### src/rtl/cnn_pkg.sv
// cnn_pkg: shared defaults and width helpers for the CNN pooling stage.
package cnn_pkg;

    localparam int DEF_DATA_W = 8;
    // SIGNED_DATA convention: 1 compares pixels as two's complement, 0 as unsigned
    localparam bit DEF_SIGNED_DATA = 1'b1;

    function automatic int clog2_min1(input int n);
        return (n > 1) ? $clog2(n) : 1;
    endfunction

endpackage

### src/rtl/cnn_max2.sv
// cnn_max2: combinational two-input max; on a tie the common value comes out.
module cnn_max2 import cnn_pkg::*; #(
    parameter int DATA_W      = DEF_DATA_W,
    parameter bit SIGNED_DATA = DEF_SIGNED_DATA
) (
    input  logic [DATA_W-1:0] a,
    input  logic [DATA_W-1:0] b,
    output logic [DATA_W-1:0] y
);

    logic a_gt;

    assign a_gt = SIGNED_DATA ? ($signed(a) > $signed(b)) : (a > b);
    assign y    = a_gt ? a : b;

endmodule

### src/rtl/cnn_maxpool_parallel.sv
// cnn_maxpool_parallel: 2x2 stride-2 max pool over a two-pixel-per-beat raster stream.
module cnn_maxpool_parallel import cnn_pkg::*; #(
    parameter int DATA_W      = DEF_DATA_W,
    parameter int IMG_W       = 8,
    parameter int IMG_H       = 8,
    parameter bit SIGNED_DATA = DEF_SIGNED_DATA,
    localparam int BPR        = IMG_W / 2,
    localparam int CW         = clog2_min1(BPR),
    localparam int RW         = clog2_min1(IMG_H / 2)
) (
    input  logic              clk,
    input  logic              rst,
    input  logic              in_valid,
    input  logic [DATA_W-1:0] in_a,
    input  logic [DATA_W-1:0] in_b,
    output logic              out_valid,
    output logic [DATA_W-1:0] out_data,
    output logic [CW-1:0]     out_col,
    output logic [RW-1:0]     out_row,
    output logic              frame_done
);

    localparam int HW = clog2_min1(IMG_H);

    logic [CW-1:0]     col_cnt;
    logic [HW-1:0]     row_cnt;
    logic [DATA_W-1:0] linebuf [BPR];
    logic [DATA_W-1:0] h, v;
    logic              col_last, row_last, odd;

    cnn_max2 #(.DATA_W(DATA_W), .SIGNED_DATA(SIGNED_DATA)) u_hmax (
        .a(in_a), .b(in_b), .y(h)
    );

    cnn_max2 #(.DATA_W(DATA_W), .SIGNED_DATA(SIGNED_DATA)) u_vmax (
        .a(linebuf[col_cnt]), .b(h), .y(v)
    );

    assign col_last = col_cnt == CW'(BPR - 1);
    assign row_last = row_cnt == HW'(IMG_H - 1);
    assign odd      = row_cnt[0];

    // Even rows always refill the buffer before the odd row reads it, so no reset is needed
    always_ff @(posedge clk) begin
        if (in_valid && !odd) linebuf[col_cnt] <= h;
    end

    always_ff @(posedge clk or negedge rst) begin
        if (!rst) begin
            col_cnt    <= '0;
            row_cnt    <= '0;
            out_valid  <= 1'b0;
            out_data   <= '0;
            out_col    <= '0;
            out_row    <= '0;
            frame_done <= 1'b0;
        end else begin
            out_valid  <= in_valid && odd;
            frame_done <= in_valid && odd && col_last && row_last;
            if (in_valid) begin
                col_cnt <= col_last ? '0 : col_cnt + 1'b1;
                if (col_last) row_cnt <= row_last ? '0 : row_cnt + 1'b1;
                if (odd) begin
                    out_data <= v;
                    out_col  <= col_cnt;
                    out_row  <= RW'(row_cnt >> 1);
                end
            end
        end
    end

endmodule

### config.mk
export PLATFORM = asap7
export DESIGN_NAME = cnn_maxpool_parallel
export DESIGN_NICKNAME = d
export VERILOG_FILES = /design/src/rtl/cnn_pkg.sv /design/src/rtl/cnn_max2.sv /design/src/rtl/cnn_maxpool_parallel.sv
export SDC_FILE = /design/constraint.sdc
export NUM_CORES = 1
export LEC_CHECK = 0
export ABC_AREA = 1
export BUFFER_PORTS_ARGS = -buffer_cell BUFx3_ASAP7_75t_R
export CAP_MARGIN = 15
export CORE_ASPECT_RATIO = 0.7
export CORE_MARGIN = 0.5
export CORE_UTILIZATION = 45
export CORNER = WC
export CTS_BUF_LIST = BUFx8_ASAP7_75t_R BUFx16f_ASAP7_75t_R
export DETAILED_ROUTE_END_ITERATION = 8
export PLACE_DENSITY = 0.71
export SYNTH_ARGS = -nofsm -noshare
export SYNTH_HDL_FRONTEND = slang
export SYNTH_HIERARCHICAL = 1
export SYNTH_MINIMUM_KEEP_SIZE = 0
export SYNTH_SLANG_ARGS = --single-unit
### constraint.sdc
# times in ps, capacitances in fF
create_clock -name clk -period 1705 [get_ports clk]
set_input_delay 255.75 -clock clk [delete_from_list [all_inputs] [get_ports clk]]
set_output_delay 255.75 -clock clk [all_outputs]
set_load 1 [all_outputs]
==> impl_metrics.env, run 1 <==
export IMPL_synthesis_area_um2=61.5
export IMPL_grt_pass1_wl_um=1610
export IMPL_yosysMostFrequentCell="INVx1"
export IMPL_hold_viol=0
export IMPL_initial_utilization_pct=45.4
export IMPL_critical_path_max_stage_delay_ps=86
export IMPL_maxCapViolations=0
export IMPL_clk_pin_slew_ps=27
export IMPL_rows=36
export IMPL_timing_fmax_mhz=1150
export IMPL_h_tree_depth=2
export IMPL_synthCells=481
export IMPL_status="complete, no violations"
export IMPL_grt_pass1_vias=3516
export IMPL_tightest_slew_ps=243
export IMPL_grt_max_degree=45
export IMPL_wire_per_inst_um=1.67
export IMPL_drt_iter0_drc=52
export IMPL_cp_arrival_ps=914
export IMPL_core_area_um2=135
export IMPL_area_growth_pct=4.55
export IMPL_period_needed_ps=873
export IMPL_skew_ps=4.60
export IMPL_synth_common_cells="INVx1 (67), NOR2x1 (62), NAND2x1 (58)"
export IMPL_clockBufferDepth=2
export IMPL_synth_ff_latch_count=51
export IMPL_die_area_um2=162
export IMPL_layout_drive_gt1_share_pct=19.6
export IMPL_fin_nets=528
export IMPL_wl_m2_um=459
export IMPL_io_pins=33
export IMPL_cts_made_buffers=5
export IMPL_preCtsSetupSlack_ps=756
export IMPL_synth_flop_cell="DFFHQNx1"
export IMPL_cts_hold_buf=0
export IMPL_finalSetupTns_ps=0
export IMPL_setup_viol=0
export IMPL_place_gp_congestion=0.543
export IMPL_cp_end_kind="flip-flop"
export IMPL_yosysTopAreaCell="DFFHQNx1"
export IMPL_powerDensity_mw_per_mm2=3290
export IMPL_peakVddDrop_v=0.000838
export IMPL_ys_async_sr_fraction_pct=37.3
export IMPL_overflow=0
export IMPL_p_leak_nw=590
export IMPL_antenna_cells=0
export IMPL_worstSetupStartpointType="input port"
export IMPL_root_buffer="BUFx8"
export IMPL_cts_tree="built"
export IMPL_hold_class="reg -> reg"
export IMPL_drc=0
export IMPL_utilization_pct=47.5
export IMPL_cts_resized=0
export IMPL_numClockSinks=51
export IMPL_synth_seq_area_share_pct=26.9
export IMPL_cpMaxStageDelayCell="AOI21x1"
export IMPL_crit_required_ps=1746
export IMPL_relSlewSlack_pct=24.1
export IMPL_dr_pass1_iters=4
export IMPL_routed_wl_um=970
export IMPL_yosysWarnings=34
export IMPL_fp_dieH_um=10.8
export IMPL_wl_m4_um=52
export IMPL_insertion_delay_ps=71
export IMPL_ant_nets=0
export IMPL_port_buffers=32
export IMPL_m3_length_um=446
export IMPL_crit_chain="BUFx3, XNOR2x2, NAND2x2, NOR2x1, AOI21x1, INVx5, OAI21x1, NAND2x2, XNOR2x2, NAND2x1, NOR2x1, NOR2x1, NAND2x1, NAND3x1, NAND2x2, AO21x2"
export IMPL_setup_slack_ps=832
export IMPL_avgSynthCellArea_um2=0.128
export IMPL_crit_fanout=9
export IMPL_maxSlewViolCount=0
export IMPL_highest_layer="M5"
export IMPL_synth_area_leaders="DFFHQNx1 (15%), DFFASRHQNx1 (12%), OAI21x1 (11%)"
export IMPL_r2r_slack_ps=940
export IMPL_fin_crit_sh_pct=51.2
export IMPL_synth_distinct_cells=30
export IMPL_crit_type="in -> reg"
export IMPL_cts_setup_buffers=0
export IMPL_dr_total_vias=3739
export IMPL_die_w_um=15.0
export IMPL_viasPerCell=6.42
export IMPL_synth_top_area_share_pct=15.2
export IMPL_global_route_usage_total_pct=7.79
export IMPL_rsz0062_at_grt="no"
export IMPL_hpwl_um=736
export IMPL_finalPower_mw=0.212
-- per-stage QoR --
step	std cells	cell area [um2]	hold WS (ps)
3_5_place_dp	574	63.2	92.2
2_1_floorplan	499	62.3	89.1
5_1_grt	582	64.3	97.5
4_1_cts	582	64.3	93.5
6_report	582	64.3	93.3
3_3_place_gp	574	63.2	91.0
-- worst max-delay path, delay by kind of cell --
| kind | cells | cell delay [ps] |
|---|---|---|
| simple gates | 9 | 294 |
| compound gates | 3 | 154 |
| xor+xnor | 2 | 128 |
| buf+inv | 2 | 75 |
-- cell type report --
class	count	area, um2
clock buffer	5	0.875
clock inverter	3	0.233
fill	661	71.1
inverter	73	3.47
multi-input combinational	326	37.4
sequential	51	16.5
tap	72	2.10
tie	19	0.831
timing repair buffer	33	2.87
-- logic make-up after synthesis --
logic type,Yosys count,synth area share [%]
compound gates,116,21.1
other cells,1,0.0711
simple gates,182,32.3
flops,51,26.9
xor+xnor,28,7.49
buf+inv,103,12.2
-- placed cells by master (no fill, tap or decap), types with 9 or more instances in the layout --
master	instances
NAND2x2	18
NAND2x1	58
NAND3x1	36
AOI21x1	12
TIEHIx1	19
OAI21x1	57
DFFHQNx1	32
DFFASRHQNx1	19
XNOR2x2	9
INVx1	67
BUFx3	32
XOR2x2	11
AO21x1	28
NOR2x1	62
-- report_power, final --
group | internal (mW) | switching, mW | total [mW]
registers | 0.0494 | 0.00952 | 0.0591
logic | 0.0518 | 0.0825 | 0.135
clock network | 0.00846 | 0.00939 | 0.0179
total | 0.110 | 0.101 | 0.212
-- routing by layer --
metal | track usage [%] | vias to the layer above
M7 | 0 | -
M5 | 1.12 | 0
M4 | 1.79 | 23
M3 | 14.8 | 124
M2 | 20.1 | 2062
M1 | - | 1530
M6 | 0 | 0
-- sequential cells by signal, indices dropped and copies added, names as in the netlist --
register and count:
col_cnt 2, out_data 8, out_row 2, out_col 2, row_cnt 3, out_valid 1, linebuf 32, frame_done 1
-- final timing paths --
path	start	depth (start not counted)	to
max	in_a[5]	16	out_data[6]$_DFFE_PN0P_
min reg2reg	linebuf[0][3]$_DFFE_PP_	3	linebuf[0][3]$_DFFE_PP_
min	linebuf[0][3]$_DFFE_PP_	3	linebuf[0][3]$_DFFE_PP_
max reg2reg	col_cnt[0]$_DFFE_PN0P_	12	out_data[3]$_DFFE_PN0P_
min in group asynchronous	rst	1	out_data[6]$_DFFE_PN0P_
max in group asynchronous	rst	1	row_cnt[2]$_DFFE_PN0P_
Note: power is estimated with default switching activity, not from simulation.
==> run 2, diff against run 1 <==
- ABC_AREA: 1 -> 0
- PLACE_DENSITY: 0.71 -> 0.72
- clock period: 1705 -> 920 ps (I/O delays scaled with it)
==> impl_metrics.env, run 2 <==
export IMPL_critical_path_max_stage_delay_ps=66
export IMPL_synth_compound_area_share_pct=24.0
export IMPL_synth_distinct_cells=35
export IMPL_synthCells=379
export IMPL_viasPerCell=7.02
export IMPL_cpMaxStageDelayCell="NOR3x2"
export IMPL_stdcell_count=483
export IMPL_yosysTopAreaCell="DFFHQNx1"
export IMPL_synth_ff_latch_count=51
export IMPL_regArea_um2=16.5
export IMPL_hpwl_um=648
export IMPL_synth_area_leaders="DFFHQNx1 (20%), DFFASRHQNx1 (15%), AO21x1 (9.2%)"
export IMPL_regMostFlops="linebuf"
export IMPL_fin_nets=439
export IMPL_p_clk_share_pct=9.9
export IMPL_final_common_cell="INVx1"
export IMPL_grt_pass1_wl_um=1410
export IMPL_largest_reg_flops=32
export IMPL_insertion_delay_ps=70
export IMPL_period_needed_ps=801
export IMPL_cts_tree="built"
export IMPL_grt_max_degree=36
export IMPL_skew_ps=3.87
export IMPL_hold_class="in -> async"
export IMPL_cts_resized=0
export IMPL_ys_async_sr_fraction_pct=37.3
export IMPL_cp_arrival_ps=842
export IMPL_port_buffers=32
export IMPL_design_area_um2=51.4
export IMPL_synthAdderAreaFrac_pct=0
export IMPL_sw_frac_of_total_pct=38.6
export IMPL_h_tree_depth=2
export IMPL_grt_pass1_vias=2935
export IMPL_mostFrequentLayoutCells="INVx1 (70), AO21x1 (49), BUFx3 (32), DFFHQNx1 (32), NAND2x1 (21)"
export IMPL_ant_nets=0
export IMPL_placedCellCount=475
export IMPL_cts_hold_buf=0
export IMPL_avgSynthCellArea_um2=0.123
export IMPL_intPower_mw=0.213
export IMPL_grt_use_m2_pct=23.9
export IMPL_busiest_layer="M2"
export IMPL_synth_seq_area_share_pct=35.6
export IMPL_synth_top_area_share_pct=20.1
export IMPL_yosysMostFrequentCell="INVx1"
export IMPL_crit_required_ps=961
export IMPL_yosysWarnings=34
export IMPL_synthXorXnorAreaFrac_pct=4.96
export IMPL_postPlaceCellArea_um2=50.2
export IMPL_rows=31
export IMPL_routed_wl_um=865
export IMPL_yosys_area_share_simple_pct=23.6
export IMPL_hold_viol=0
export IMPL_layout_drive_gt1_share_pct=27.8
export IMPL_numClockSinks=51
export IMPL_crit_chain="BUFx3, XNOR2x1, OA211x2, OR4x1, OAI21x1, NOR3x2, OAI21x1, INVx1, AND2x2, OR4x1, OAI21x1, NOR3x2, OAI21x1, AND3x1, AO21x1"
export IMPL_grt_m3_usage_pct=14.8
export IMPL_finalSetupTns_ps=0
export IMPL_wire_per_inst_um=1.79
export IMPL_die_area_um2=125
export IMPL_multiInputGateArea_um2=24.4
export IMPL_tightest_slew_ps=264
export IMPL_area_growth_pct=10.6
export IMPL_clk_pin_slew_ps=26
export IMPL_die_w_um=13.1
export IMPL_fin_crit_sh_pct=87.0
export IMPL_combPwrFrac_pct=57.6
export IMPL_synth_common_cells="INVx1 (70), AO21x1 (49), DFFHQNx1 (32)"
export IMPL_overflow=0
export IMPL_p_leak_nw=518
export IMPL_io_pins=33
export IMPL_grt_use_m4_pct=2.41
export IMPL_relSlewSlack_pct=17.5
export IMPL_finalPower_mw=0.347
export IMPL_dr_total_vias=3392
export IMPL_global_route_usage_total_pct=8.74
export IMPL_setup_slack_ps=119
export IMPL_timing_fmax_mhz=1250
export IMPL_core_area_um2=101
export IMPL_cp_end_kind="flip-flop"
export IMPL_power_frac_seq_pct=32.5
export IMPL_net_switching_power_mw=0.134
export IMPL_maxSlewViolCount=0
export IMPL_fp_dieH_um=9.50
export IMPL_clockBufferDepth=2
export IMPL_rsz0062_at_grt="no"
export IMPL_cts_setup_buffers=0
export IMPL_synthesis_area_um2=46.5
export IMPL_peakVddDrop_v=0.00161
export IMPL_worstSetupStartpointType="input port"
export IMPL_crit_type="in -> reg"
export IMPL_preCtsSetupSlack_ps=44.3
export IMPL_top_regs="linebuf x32, out_data x8, row_cnt x3"
export IMPL_setup_viol=0
export IMPL_powerDensity_mw_per_mm2=6760
export IMPL_maxCapViolations=0
export IMPL_drc=0
export IMPL_drt_iter0_drc=111
export IMPL_antenna_cells=0
export IMPL_cts_made_buffers=5
export IMPL_initial_utilization_pct=45.9
export IMPL_status="complete, no violations"
export IMPL_crit_fanout=8
export IMPL_synth_comb_area_leader="compound AO/OA/AOI/OAI gates"
export IMPL_dr_pass1_iters=4
export IMPL_place_gp_congestion=0.527
export IMPL_root_buffer="BUFx8"
export IMPL_crit_top_cell="OAI21x1"
export IMPL_synth_flop_cell="DFFHQNx1"
export IMPL_nFillCells=533
==> run 2: worst max-delay path, delay by kind of cell <==
family	cells	cell delay [ps]
AOI/OAI and AO/OA	6	244
xor gates and xnor gates	1	30
buffers and inverters	2	82
and+or+nand+nor	6	344
==> run 2: final timing paths <==
path,startpoint,end,slack [ps],cells past startpoint
min,rst,out_data[5]$_DFFE_PN0P_,69,1
max reg2reg,col_cnt[0]$_DFFE_PN0P_,out_data[1]$_DFFE_PN0P_,133,12
max,in_b[5],out_data[1]$_DFFE_PN0P_,119,15
min reg2reg,linebuf[1][2]$_DFFE_PP_,linebuf[1][2]$_DFFE_PP_,77,1
min in group clk,linebuf[1][2]$_DFFE_PP_,linebuf[1][2]$_DFFE_PP_,77,1
max in group asynchronous,rst,col_cnt[1]$_DFFE_PN0P_,825,1
==> run 2: logic make-up after synthesis <==
| group | count (synthesis) |
|---|---|
| other cells | 1 |
| buf+inv | 96 |
| simple gates | 108 |
| compound gates | 109 |
| flops | 51 |
| xor+xnor | 14 |
==> run 2: layout make-up <==
class	instances	area share, %
Inverter	73	6.35
Tap cell	62	3.52
Sequential cell	51	32.2
Clock inverter	2	0.255
Clock buffer	6	2.04
Tie cell	19	1.62
Timing Repair Buffer	39	6.52
Multi-Input combinational cell	231	47.5
==> run 2: stage by stage <==
step                      hold WS, ps  util [%]
after floorplan                  73.9         -
after detailed placement         78.2      49.6
after CTS                        69.4      50.8
final                            69.1      50.8
after global routing             69.0      50.8
after global placement           76.2      49.6
==> run 2: layer usage <==
layer | routed length [um] | vias up
M1 | - | 1353
M2 | 401 | 1819
M3 | 374 | 205
M4 | 76 | 15
M5 | 13 | 0
M6 | 0 | 0
M7 | 0 | -
==> run 2: power groups by stage <==
| stage | registers (mW) | logic [mW] | clock network (mW) |
|---|---|---|---|
| floorplan | 0.106 | 0.183 | 0 |
| global placement | 0.114 | 0.198 | 0 |
| detailed placement | 0.114 | 0.199 | 0 |
| CTS | 0.113 | 0.200 | 0.0351 |
| global route | 0.114 | 0.210 | 0.0365 |
| finish | 0.113 | 0.200 | 0.0344 |
